File: config.mk
export PLATFORM = ihp-sg13g2
export DESIGN_NAME = pipeline_hazard_controller_flat
export DESIGN_NICKNAME = d
export VERILOG_FILES = /design/src/rtl/pipeline_hazard_controller_if.sv /design/src/rtl/pipeline_hazard_controller.sv /design/src/flat_wrapper.sv
export SDC_FILE = /design/constraint.sdc
export NUM_CORES = 1
export LEC_CHECK = 0
export BUFFER_PORTS_ARGS = -buffer_cell sg13g2_buf_2
export CELL_PAD_IN_SITES_DETAIL_PLACEMENT = 0
export CELL_PAD_IN_SITES_GLOBAL_PLACEMENT = 1
export CORE_MARGIN = 22
export CORE_UTILIZATION = 48
export DETAILED_ROUTE_END_ITERATION = 12
export PLACE_DENSITY = 0.87
export SYNTH_ARGS = -nofsm -noshare
export SYNTH_HDL_FRONTEND = slang
export SYNTH_SLANG_ARGS = --single-unit
File: constraint.sdc
create_clock -name CLK -period 3.3 [get_ports CLK]
set_clock_uncertainty 0.2 [all_clocks]
set_input_delay 0.66 -clock CLK [delete_from_list [all_inputs] [get_ports CLK]]
set_output_delay 0.66 -clock CLK [all_outputs]
set_load 0.03 [all_outputs]
File: src/rtl/pipeline_hazard_controller_if.sv
// Decode-side bundle between the decode stage and the hazard controller.
// master = decode/fetch side, slave = hazard controller.
interface pipeline_hazard_controller_if;
  logic        valid_IN;
  logic [2:0]  srcA_IN;
  logic [2:0]  srcB_IN;
  logic        srcA_use_IN;
  logic        srcB_use_IN;
  logic [2:0]  writeAd_IN;
  logic        write_IN;
  logic        ADR_MUX_IN;
  logic        PC_load_IN;

  logic [2:0]  writeAd_OUT;
  logic        write_OUT;
  logic        ADR_MUX_OUT;
  logic        PC_load_OUT;
  logic        stall_OUT;
  logic        issue_OUT;
  logic        flush_OUT;
  logic [15:0] stall_cnt_OUT;

  modport master (
    output valid_IN, srcA_IN, srcB_IN, srcA_use_IN, srcB_use_IN,
    output writeAd_IN, write_IN, ADR_MUX_IN, PC_load_IN,
    input  writeAd_OUT, write_OUT, ADR_MUX_OUT, PC_load_OUT,
    input  stall_OUT, issue_OUT, flush_OUT, stall_cnt_OUT
  );

  modport slave (
    input  valid_IN, srcA_IN, srcB_IN, srcA_use_IN, srcB_use_IN,
    input  writeAd_IN, write_IN, ADR_MUX_IN, PC_load_IN,
    output writeAd_OUT, write_OUT, ADR_MUX_OUT, PC_load_OUT,
    output stall_OUT, issue_OUT, flush_OUT, stall_cnt_OUT
  );
endinterface

File: src/rtl/pipeline_hazard_controller.sv
// Decode hazard controller: write scoreboard stalls RAW reads, PC loads kill FLUSH_CYCLES fetches; control to next stage after 1 cycle, stall holds decode.
// Define HAZARD_BYPASS_EN to compare only scoreboard entry 0 (older results assumed forwarded).
module pipeline_hazard_controller #(
  parameter int DEPTH        = 3,
  parameter int FLUSH_CYCLES = 2
) (
  input  logic                         CLK,
  input  logic                         RST_N,
  pipeline_hazard_controller_if.slave  hz
);

`ifdef HAZARD_BYPASS_EN
  localparam int MATCH_N = 1;
`else
  localparam int MATCH_N = DEPTH;
`endif
  localparam logic [3:0] FLUSH_LOAD = 4'(FLUSH_CYCLES);

  typedef enum logic {RUN = 1'b0, FLUSH = 1'b1} state_t;

  state_t      state;
  logic [3:0]  flush_cnt;
  logic        flush_q;
  logic [DEPTH-1:0] sb_vld;
  logic [2:0]  sb_addr [DEPTH];

  logic        hit_a;
  logic        hit_b;
  logic        hazard;
  logic        stall;
  logic        issue;

  logic [2:0]  wa_q;
  logic        w_q;
  logic        am_q;
  logic        pl_q;
  logic [15:0] stall_cnt;

  always_comb begin
    hit_a = 1'b0;
    hit_b = 1'b0;
    for (int k = 0; k < DEPTH; k++) begin
      if ((k < MATCH_N) && sb_vld[k]) begin
        if (sb_addr[k] == hz.srcA_IN) hit_a = 1'b1;
        if (sb_addr[k] == hz.srcB_IN) hit_b = 1'b1;
      end
    end
    // r0 is hard-wired zero, so reads of it never wait on a writer
    hazard = hz.valid_IN &
             ((hz.srcA_use_IN & (hz.srcA_IN != 3'd0) & hit_a) |
              (hz.srcB_use_IN & (hz.srcB_IN != 3'd0) & hit_b));
    stall  = hazard | (state == FLUSH);
    issue  = hz.valid_IN & ~stall;
  end

  always_ff @(posedge CLK) begin
    if (!RST_N) begin
      state     <= RUN;
      flush_cnt <= 4'd0;
      flush_q   <= 1'b0;
      sb_vld    <= '0;
      for (int k = 0; k < DEPTH; k++) sb_addr[k] <= 3'd0;
      wa_q      <= 3'd0;
      w_q       <= 1'b0;
      am_q      <= 1'b0;
      pl_q      <= 1'b0;
      stall_cnt <= 16'd0;
    end else begin
      case (state)
        RUN: begin
          if (issue && hz.PC_load_IN) begin
            state     <= FLUSH;
            flush_cnt <= FLUSH_LOAD;
            flush_q   <= 1'b1;
          end
        end
        FLUSH: begin
          flush_cnt <= flush_cnt - 4'd1;
          if (flush_cnt <= 4'd1) begin
            state   <= RUN;
            flush_q <= 1'b0;
          end
        end
        default: begin
          state   <= RUN;
          flush_q <= 1'b0;
        end
      endcase

      // The chain advances even while stalled, so a RAW stall lasts at most DEPTH cycles
      for (int k = 1; k < DEPTH; k++) begin
        sb_vld[k]  <= sb_vld[k-1];
        sb_addr[k] <= sb_addr[k-1];
      end
      if (issue && hz.write_IN && (hz.writeAd_IN != 3'd0)) begin
        sb_vld[0]  <= 1'b1;
        sb_addr[0] <= hz.writeAd_IN;
      end else begin
        sb_vld[0]  <= 1'b0;
        sb_addr[0] <= 3'd0;
      end

      if (issue) begin
        wa_q <= hz.writeAd_IN;
        w_q  <= hz.write_IN;
        am_q <= hz.ADR_MUX_IN;
        pl_q <= hz.PC_load_IN;
      end else begin
        wa_q <= 3'd0;
        w_q  <= 1'b0;
        am_q <= 1'b0;
        pl_q <= 1'b0;
      end

      if (hz.valid_IN && stall && (stall_cnt != 16'hFFFF))
        stall_cnt <= stall_cnt + 16'd1;
    end
  end

  assign hz.stall_OUT     = stall;
  assign hz.issue_OUT     = issue;
  assign hz.flush_OUT     = flush_q;
  assign hz.writeAd_OUT   = wa_q;
  assign hz.write_OUT     = w_q;
  assign hz.ADR_MUX_OUT   = am_q;
  assign hz.PC_load_OUT   = pl_q;
  assign hz.stall_cnt_OUT = stall_cnt;

endmodule

File: src/flat_wrapper.sv
// flat-port wrapper written by rule: the top's interface ports become plain ports
module pipeline_hazard_controller_flat 
#(
  parameter int DEPTH        = 3,
  parameter int FLUSH_CYCLES = 2
)
  (CLK, RST_N, hz_valid_IN, hz_srcA_IN, hz_srcB_IN, hz_srcA_use_IN, hz_srcB_use_IN, hz_writeAd_IN, hz_write_IN, hz_ADR_MUX_IN, hz_PC_load_IN, hz_writeAd_OUT, hz_write_OUT, hz_ADR_MUX_OUT, hz_PC_load_OUT, hz_stall_OUT, hz_issue_OUT, hz_flush_OUT, hz_stall_cnt_OUT);
  pipeline_hazard_controller_if hz_i ();
  input  logic CLK;
  input  logic RST_N;
  input wire logic [$bits(hz_i.valid_IN)-1:0] hz_valid_IN;
  input wire logic [$bits(hz_i.srcA_IN)-1:0] hz_srcA_IN;
  input wire logic [$bits(hz_i.srcB_IN)-1:0] hz_srcB_IN;
  input wire logic [$bits(hz_i.srcA_use_IN)-1:0] hz_srcA_use_IN;
  input wire logic [$bits(hz_i.srcB_use_IN)-1:0] hz_srcB_use_IN;
  input wire logic [$bits(hz_i.writeAd_IN)-1:0] hz_writeAd_IN;
  input wire logic [$bits(hz_i.write_IN)-1:0] hz_write_IN;
  input wire logic [$bits(hz_i.ADR_MUX_IN)-1:0] hz_ADR_MUX_IN;
  input wire logic [$bits(hz_i.PC_load_IN)-1:0] hz_PC_load_IN;
  output wire logic [$bits(hz_i.writeAd_OUT)-1:0] hz_writeAd_OUT;
  output wire logic [$bits(hz_i.write_OUT)-1:0] hz_write_OUT;
  output wire logic [$bits(hz_i.ADR_MUX_OUT)-1:0] hz_ADR_MUX_OUT;
  output wire logic [$bits(hz_i.PC_load_OUT)-1:0] hz_PC_load_OUT;
  output wire logic [$bits(hz_i.stall_OUT)-1:0] hz_stall_OUT;
  output wire logic [$bits(hz_i.issue_OUT)-1:0] hz_issue_OUT;
  output wire logic [$bits(hz_i.flush_OUT)-1:0] hz_flush_OUT;
  output wire logic [$bits(hz_i.stall_cnt_OUT)-1:0] hz_stall_cnt_OUT;
  assign hz_i.valid_IN = hz_valid_IN;
  assign hz_i.srcA_IN = hz_srcA_IN;
  assign hz_i.srcB_IN = hz_srcB_IN;
  assign hz_i.srcA_use_IN = hz_srcA_use_IN;
  assign hz_i.srcB_use_IN = hz_srcB_use_IN;
  assign hz_i.writeAd_IN = hz_writeAd_IN;
  assign hz_i.write_IN = hz_write_IN;
  assign hz_i.ADR_MUX_IN = hz_ADR_MUX_IN;
  assign hz_i.PC_load_IN = hz_PC_load_IN;
  assign hz_writeAd_OUT = hz_i.writeAd_OUT;
  assign hz_write_OUT = hz_i.write_OUT;
  assign hz_ADR_MUX_OUT = hz_i.ADR_MUX_OUT;
  assign hz_PC_load_OUT = hz_i.PC_load_OUT;
  assign hz_stall_OUT = hz_i.stall_OUT;
  assign hz_issue_OUT = hz_i.issue_OUT;
  assign hz_flush_OUT = hz_i.flush_OUT;
  assign hz_stall_cnt_OUT = hz_i.stall_cnt_OUT;
  pipeline_hazard_controller #(.DEPTH(DEPTH), .FLUSH_CYCLES(FLUSH_CYCLES)) u_core (.CLK(CLK), .RST_N(RST_N), .hz(hz_i));
endmodule
Word level (Yosys, flattened, before mapping)

Memories as Yosys holds them, arrays and structs flattened.
Cells that the tools add are included.

Reduce and logical (&&, ||, !) cells: 10
Bitwise logic cells: 14
Add/subtract/negate cells: 2
Mux-type cells: 32
Eq/ne operators: 9
$lt $le $gt $ge: 1

Operators by type and width:

| operator                                                              | count |
|---|---|
| 1-bit two-way mux                                                     | 24 |
| 3-bit equality test                                                   | 6 |
| 16-bit by 1-bit adder with 16-bit output, second input constant       | 1 |
| 16-bit != test, second input constant                                 | 1 |
| 3-bit two-way mux                                                     | 4 |
| 3-bit nonzero test                                                    | 3 |
| 4-bit case mux with 2 select lines                                    | 1 |
| 1-bit AND                                                             | 6 |
| 1-bit OR                                                              | 6 |
| 1-bit logical AND                                                     | 5 |
| 4-bit by 1-bit <= comparator with 1-bit output, second input constant | 1 |
| 4-bit two-way mux                                                     | 1 |
| 1-bit case mux with 2 select lines                                    | 2 |
| 2-bit AND reduction                                                   | 2 |
| 4-bit by 1-bit subtractor with 4-bit output, second input constant    | 1 |
| 2-bit by 1-bit != test with 1-bit output, second input constant       | 1 |
| 2-bit != test, second input constant                                  | 1 |
| 1-bit inverter                                                        | 2 |

Input bits: 17
Flip-flop bits (word level): 31
Logic and storage cells: 78
Output and inout bits: 25
Bits in writable memories: 9
Memories: 1

Memory list:

| name           | words | bits a word | rd ports | clocked after memory_dff | wr ports | line                             | source |
|---|---|---|---|---|---|---|---|
| u_core.sb_addr | 3     | 3           | 3        | 0                        | 3        | pipeline_hazard_controller.sv:25 | `logic [2:0] sb_addr [DEPTH];` |

Logic depth before layout (Yosys ltp)

Gate-level depths: netlist of run 1.

Word-level depth: 20
Depth in mapped cells: 8
Gate-level depth less buffers: 6

Worst setup path after synthesis of run 1

No wires, ideal clock.

Path type: input -> output
Start point: input hz_srcA_IN[0]
End point: output hz_issue_OUT
Stages: 7
Arrival time: 1.533 ns
Path slack: 0.907 ns
Required time: 2.440 ns
Buffers on the path: 2
Cells stage by stage: xnor2_1 > nand4_1 > nand3_1 > a221oi_1 > buf_4 > buf_1 > and2_1

Longest elaborated chain between the ends: 13
Elaborated cells on any way between the ends: 17
Those cells by class: eq/ne (3); mux (6); bitwise (7); reduce/logical (1)

Ends and longest elaborated chain:

| element             | line                             | source |
|---|---|---|
| from (decl)         | flat_wrapper.sv:12               | `input wire logic [$bits(hz_i.srcA_IN)-1:0] hz_srcA_IN;` |
| 3-bit equality test | pipeline_hazard_controller.sv:44 | `if (sb_addr[k] == hz.srcA_IN) hit_a = 1'b1;` |
| 1-bit two-way mux   | pipeline_hazard_controller.sv:44 |  |
| 1-bit two-way mux   | pipeline_hazard_controller.sv:43 | `if ((k < MATCH_N) && sb_vld[k]) begin` |
| 1-bit two-way mux   | pipeline_hazard_controller.sv:44 |  |
| 1-bit two-way mux   | pipeline_hazard_controller.sv:43 |  |
| 1-bit two-way mux   | pipeline_hazard_controller.sv:44 |  |
| 1-bit two-way mux   | pipeline_hazard_controller.sv:43 |  |
| 1-bit AND *         | pipeline_hazard_controller.sv:50 | `((hz.srcA_use_IN & (hz.srcA_IN != 3'd0) & hit_a) \|` |
| 1-bit OR *          | pipeline_hazard_controller.sv:50 |  |
| 1-bit AND *         | pipeline_hazard_controller.sv:49 | `hazard = hz.valid_IN &` |
| 1-bit OR *          | pipeline_hazard_controller.sv:52 | `stall = hazard \| (state == FLUSH);` |
| 1-bit inverter *    | pipeline_hazard_controller.sv:53 | `issue = hz.valid_IN & ~stall;` |
| 1-bit AND *         | pipeline_hazard_controller.sv:53 |  |
| to (decl)           | flat_wrapper.sv:25               | `output wire logic [$bits(hz_i.issue_OUT)-1:0] hz_issue_OUT;` |

Every way passes the cells marked *; elsewhere a longest branch is shown, timed or not.

Worst setup path after layout of run 1

Start point: input hz_srcA_IN[1]
End point: output hz_issue_OUT

Same word-level chain as after synthesis.

==> results of run 1 <==
[critical path, cell delays in order]
cell and delay (ns):
buf_2 0.09, xnor2_1 0.11, nand4_1 0.06, nand3_1 0.11, a221oi_1 0.16, buf_1 0.17, and2_1 0.12, buf_2 0.12
[final timing paths]
| kind | to | slack (ns) | start |
|---|---|---|---|
| max | hz_issue_OUT | 0.85 | hz_srcA_IN[1] |
| min | u_core.sb_vld[1]$_SDFF_PN0_ | 0.09 | u_core.sb_vld[0]$_SDFF_PN0_ |
| max reg2reg | u_core.hz.stall_cnt_OUT[10]$_SDFFE_PN0P_ | 1.53 | u_core.hz.stall_cnt_OUT[0]$_SDFFE_PN0P_ |
| min reg2reg | u_core.sb_vld[1]$_SDFF_PN0_ | 0.09 | u_core.sb_vld[0]$_SDFF_PN0_ |
[synthesized netlist by cell type (all sizes together) (2+ instances only)]
cell    instances
nand3          12
and3            6
nand4          14
mux2            8
nand2           8
nor4            3
a21o            2
nand2b          3
nor2           16
nor3           11
a21oi          10
and2           20
xnor2          18
buf             9
nand3b          4
o21ai          11
dfrbpq         40
inv            10
nor2b           4
or3             5
[cell families (layout without fill, tap and decap cells)]
| family | count (synthesis) | in the layout | synth area share |
|---|---|---|---|
| AO/OA/AOI/OAI | 25 | 25 | 0.0632 |
| XOR/XNOR | 18 | 18 | 0.0684 |
| buffers and inverters | 20 | 72 | 0.0428 |
| flip-flops | 40 | 40 | 0.513 |
| multiplexers | 8 | 8 | 0.0380 |
| other | 1 | 40 | 0.00190 |
| AND/OR/NAND/NOR | 108 | 108 | 0.273 |
[registers in the layout, summed over array words and instances (netlist names)]
signal / flops
u_core.hz.flush_OUT: 1
u_core.hz.writeAd_OUT: 3
u_core.hz.PC_load_OUT: 1
u_core.hz.write_OUT: 1
u_core.sb_addr: 9
u_core.hz.ADR_MUX_OUT: 1
u_core.state: 1
u_core.hz.stall_cnt_OUT: 16
u_core.sb_vld: 3
u_core.flush_cnt: 4
[metrics by stage]
step | std cells | utilization | hold slack, ns | total power [uW] | setup WS [ns]
floorplan | 259 | - | 0.0650 | 726 | 0.907
global placement | 302 | 0.577 | 0.0826 | 748 | 0.891
detailed placement | 302 | 0.577 | 0.0891 | 749 | 0.844
CTS | 311 | 0.594 | 0.0955 | 954 | 0.838
global route | 311 | 0.594 | 0.111 | 982 | 0.744
finish | 311 | 0.594 | 0.0950 | 946 | 0.853
[power by group through the flow]
| stage | sequential (uW) | clock, uW | combinational [uW] |
|---|---|---|---|
| detailed placement | 682 | 0 | 66.3 |
| global route | 675 | 232 | 74.7 |
| finish | 674 | 205 | 66.4 |
| floorplan | 685 | 0 | 40.9 |
| CTS | 674 | 214 | 66.5 |
| global placement | 683 | 0 | 65.6 |
[layer usage]
| layer | wire, um | up-vias | GRT usage |
|---|---|---|---|
| Metal1 | - | 937 | - |
| Metal2 | 3920 | 720 | 0.153 |
| Metal3 | 2740 | 24 | 0.0800 |
| Metal4 | 69 | 0 | 0 |
| Metal5 | 0 | - | 0 |
[cell type report]
| cell class | instances | area (um^2) | share of cell area |
|---|---|---|---|
| clock buffers | 9 | 131 | 0.0285 |
| inverters | 10 | 54.4 | 0.0119 |
| multi-input cells | 159 | 1690 | 0.369 |
| flip-flops and latches | 40 | 1960 | 0.428 |
| tie cells | 40 | 290 | 0.0633 |
| repair buffers | 53 | 459 | 0.100 |
==> results.json, run 1 <==
{
  "grt_pass1_wl_mm": 10.8,
  "ios": 42,
  "core_area_um2": 7720,
  "syn_to_final_growth_pct": 20.0,
  "hold_viol": 0,
  "tns_ns": 0,
  "grt_max_degree": 9,
  "antenna_found_initial": 0,
  "nWellTaps": 0,
  "p_sw_uw": 151,
  "worst_slew_pin_slew_ns": 0.264,
  "cp.arrival_ns": 1.59,
  "cts.sinks": 40,
  "drv_slew": 0,
  "cp_data_required_time_ns": 2.44,
  "design_area_um2": 4580,
  "cts-root-buf": "buf_4",
  "dr.first_iter.drc_count": 32,
  "worstSetupPathType": "input pin to output pin",
  "num_antenna_cells": 0,
  "drv_fanout": 0,
  "die_w_um": 133,
  "fill_cells": 418,
  "wl_mm": 6.73,
  "r2r_cells": 6,
  "synth_cell_types": 29,
  "max_slew_margin": 0.895,
  "cts_tree": "done",
  "place.port_buffers": 41,
  "yosys_register_bits": 40,
  "ir_drop_v": 0.00208,
  "synth_area_um2": 3820,
  "hold_depth": 1,
  "crit_path_end_kind": "output pin",
  "fmax_ghz": 0.409,
  "dp_hpwl_mm": 5.42,
  "p_seq_frac": 0.713,
  "dieArea_um2": 17700,
  "rows": 23,
  "fp.dieH_um": 133,
  "synthTopCellsByArea": "dfrbpq_1, xnor2_1, and2_1",
  "rsz0062_at_grt": "no",
  "firstDrtPassIters": 4,
  "synthFlopType": "dfrbpq_1",
  "placed_cell_area_um2": 4450,
  "drive_above_1_share": 0.167,
  "synth_top_cell_area_share": 0.513,
  "clk_latency_ns": 0.23,
  "p_clk_frac": 0.217,
  "min_period_ns": 2.45,
  "layout_commonest_cell": "buf_2",
  "cp_max_fo": 8,
  "layout.nets": 330,
  "startpoint_type": "input pin",
  "routabilityCongestion": 0.487,
  "postCtsSetupBuffers": 0,
  "postSynthCellCount": 220,
  "ys_seq_area_frac": 0.513,
  "layout.cells.most_common_list": "buf_2, dfrbpq_1, tiehi, and2_1, xnor2_1",
  "routed_via_density": 5.41,
  "setup_viol": 0,
  "cap_viol_max_count": 0,
  "cts.repair.resized": 0,
  "power.leakage_uw": 0.216,
  "wl_per_cell_um": 21.6,
  "run_status": "complete, no violations",
  "swShare": 0.160,
  "grt_overflow": 0,
  "final.period_utilization": 0.741,
  "clockBufferDepth": 2,
  "cts_inserted_buffers": 9,
  "p_comb_frac": 0.070,
  "p_int_uw": 795,
  "via_count": 1681,
  "clkTransAtPathRegs_ns": 0.04,
  "antenna_left": 0,
  "first_global_vias": 1778,
  "cts_htree_levels": 3,
  "holdCritPathClass": "flip-flop to flip-flop",
  "yosys_warnings": 1,
  "avgSynthCellArea_um2": 17.4,
  "holdBufCountCts": 0,
  "yosysTopAreaCell": "dfrbpq_1",
  "p_per_area_nw_per_um2": 206,
  "start_util": 0.495,
  "route.detailed.drc": 0,
  "grt_use_total": 0.0559
}
(Power assumes the default switching activity.)
==> run 2: changes to the inputs <==
ABC_AREA = 1   (was default)
CORE_UTILIZATION = 43   (was 48)
PLACE_DENSITY = 0.81   (was 0.87)
clock period = 2.5 ns   (was 3.3 ns; I/O delays follow)
==> results.json, run 2 <==
{
  "run_status": "complete, no violations",
  "dieArea_um2": 19000,
  "grt_pass1_wl_mm": 10.7,
  "clk_latency_ns": 0.23,
  "grt_max_degree": 9,
  "p_sw_uw": 196,
  "synth_cell_types": 23,
  "cp_max_fo": 4,
  "power.leakage_uw": 0.255,
  "postSynthCellCount": 256,
  "fmax_ghz": 0.490,
  "p_int_uw": 1040,
  "min_period_ns": 2.04,
  "firstDrtPassIters": 4,
  "drv_fanout": 0,
  "p_comb_frac": 0.063,
  "max_slew_margin": 0.870,
  "ys_seq_area_frac": 0.516,
  "synthTopCellsByArea": "dfrbpq_1, nor2_1, nand2_1",
  "swShare": 0.158,
  "startpoint_type": "input pin",
  "synth_most_common_cell": "nor2_1",
  "cts_htree_levels": 3,
  "yosys_register_bits": 40,
  "rsz0062_at_grt": "no",
  "cp.buffers_inverters": 2,
  "setup_viol": 0,
  "worstSetupPathType": "input pin to output pin",
  "route.detailed.drc": 0,
  "routed_via_density": 4.79,
  "p_seq_frac": 0.718,
  "p_per_area_nw_per_um2": 270,
  "cts.sinks": 40,
  "fill_cells": 518,
  "ios": 42,
  "fp.dieH_um": 138,
  "nWellTaps": 0,
  "worst_slew_pin_slew_ns": 0.327,
  "synth.top_cells.by_count": "nor2_1, dfrbpq_1, nand2_1",
  "dpl.cell_count": 339,
  "cp_common_cell": "nand2_1",
  "cts.repair.resized": 0,
  "crit_chain": "buf_2 > xnor2_1 > nand2_1 > nor2_1 > nor2_1 > nand2_1 > nand2_1 > nand2_1 > nor3_1 > buf_2",
  "synth_top_cell_area_share": 0.516,
  "grt_use_total": 0.0504,
  "wl_metal2_mm": 3.60,
  "postCtsSetupBuffers": 0,
  "slowest_stage": "buf_2",
  "drv_slew": 0,
  "hold_viol": 0,
  "tns_ns": 0,
  "routabilityCongestion": 0.499,
  "drive_above_1_share": 0.175,
  "rows": 24,
  "cp_data_required_time_ns": 1.80,
  "cpPeakStageDelay_ns": 0.16,
  "antenna_left": 0,
  "highest_layer": "Metal4",
  "dr.first_iter.drc_count": 62,
  "dp_hpwl_mm": 5.27,
  "synth_area_um2": 3800,
  "metal4_length_um": 18,
  "avgSynthCellArea_um2": 14.8,
  "cts_inserted_buffers": 9,
  "cp_top_family": "simple AND/OR/NAND/NOR gates",
  "wl_metal3_mm": 2.90,
  "antenna_found_initial": 0,
  "die_w_um": 138,
  "clockBufferDepth": 2,
  "clkTransAtPathRegs_ns": 0.04,
  "p_clk_frac": 0.219,
  "ir_drop_v": 0.00259,
  "layout.cells.most_common_list": "nor2_1, buf_2, dfrbpq_1, tiehi, nand2_1",
  "layout.nets": 367,
  "final.period_utilization": 0.817,
  "place.port_buffers": 41,
  "via_count": 1666,
  "largest_reg_flops": 16,
  "num_antenna_cells": 0,
  "crit_path_end_kind": "output pin",
  "wl_mm": 6.51,
  "wl_per_cell_um": 18.7,
  "holdBufCountCts": 0,
  "syn_to_final_growth_pct": 20.6,
  "first_global_vias": 1787,
  "grt_overflow": 0,
  "yosysTopAreaCell": "dfrbpq_1",
  "cp.arrival_ns": 1.34,
  "core_area_um2": 8490,
  "fin_cells": 348,
  "cts-root-buf": "buf_4",
  "yosys_warnings": 1,
  "synthFlopType": "dfrbpq_1",
  "cts_tree": "done",
  "start_util": 0.448,
  "holdCritPathClass": "flip-flop to flip-flop",
  "cap_viol_max_count": 0
}
[run 2: final cells by class]
class | count | area (um^2) | area share
clock buffer | 9 | 131 | 0.0285
sequential | 40 | 1960 | 0.428
inverter | 37 | 201 | 0.0439
multi-input combinational | 173 | 1570 | 0.343
timing repair buffer | 49 | 430 | 0.0938
tie | 40 | 290 | 0.0633
[run 2: cells by family (layout without fill, tap and decap cells)]
logic type | Yosys count | count (layout) | synth area share
simple gates | 123 | 123 | 0.266
flops | 40 | 40 | 0.516
compound gates | 31 | 31 | 0.0749
buf+inv | 42 | 95 | 0.0692
other cells | 1 | 40 | 0.00191
xor+xnor | 19 | 19 | 0.0726
[run 2: metal layers]
metal	track usage	vias up
Metal5	0	-
Metal4	0	0
Metal3	0.0778	7
Metal2	0.130	685
Metal1	-	974
[run 2: path summary, 6_finish.rpt]
check                                                        startpoint                                       to  slack, ns  cells past startpoint
worst max-delay path                                      hz_srcA_IN[0]                             hz_issue_OUT       0.46                     10
worst min-delay path                        u_core.sb_vld[1]$_SDFF_PN0_              u_core.sb_vld[2]$_SDFF_PN0_       0.09                      2
worst max register to register  u_core.hz.stall_cnt_OUT[0]$_SDFFE_PN0P_  u_core.hz.stall_cnt_OUT[6]$_SDFFE_PN0P_       0.65                     14
worst min register to register              u_core.sb_vld[1]$_SDFF_PN0_              u_core.sb_vld[2]$_SDFF_PN0_       0.09                      2
[run 2: tightest hold or removal path, cell delays in order (launching register included)]
cell	delay, ns
dfrbpq_1	0.19
nand2_1	0.04
inv_1	0.03
[run 2: power groups by stage]
stage	combinational, uW	sequential, uW	clock [uW]
final	78.5	889	271
after global routing	89.7	889	306
after CTS	78.9	888	286
after detailed placement	78.6	900	0
after global placement	78.2	900	0
after floorplan	46.2	904	0
[run 2: through the flow]
stage | hold WS [ns] | setup WS [ns] | total power [uW] | instance area (um^2) | util
global route | 0.118 | 0.329 | 1280 | 4580 | 0.540
finish | 0.0881 | 0.457 | 1240 | 4580 | 0.540
floorplan | 0.0563 | 0.563 | 950 | 4080 | -
global placement | 0.0808 | 0.478 | 978 | 4450 | 0.524
detailed placement | 0.0815 | 0.460 | 978 | 4450 | 0.524
CTS | 0.0935 | 0.454 | 1250 | 4580 | 0.540
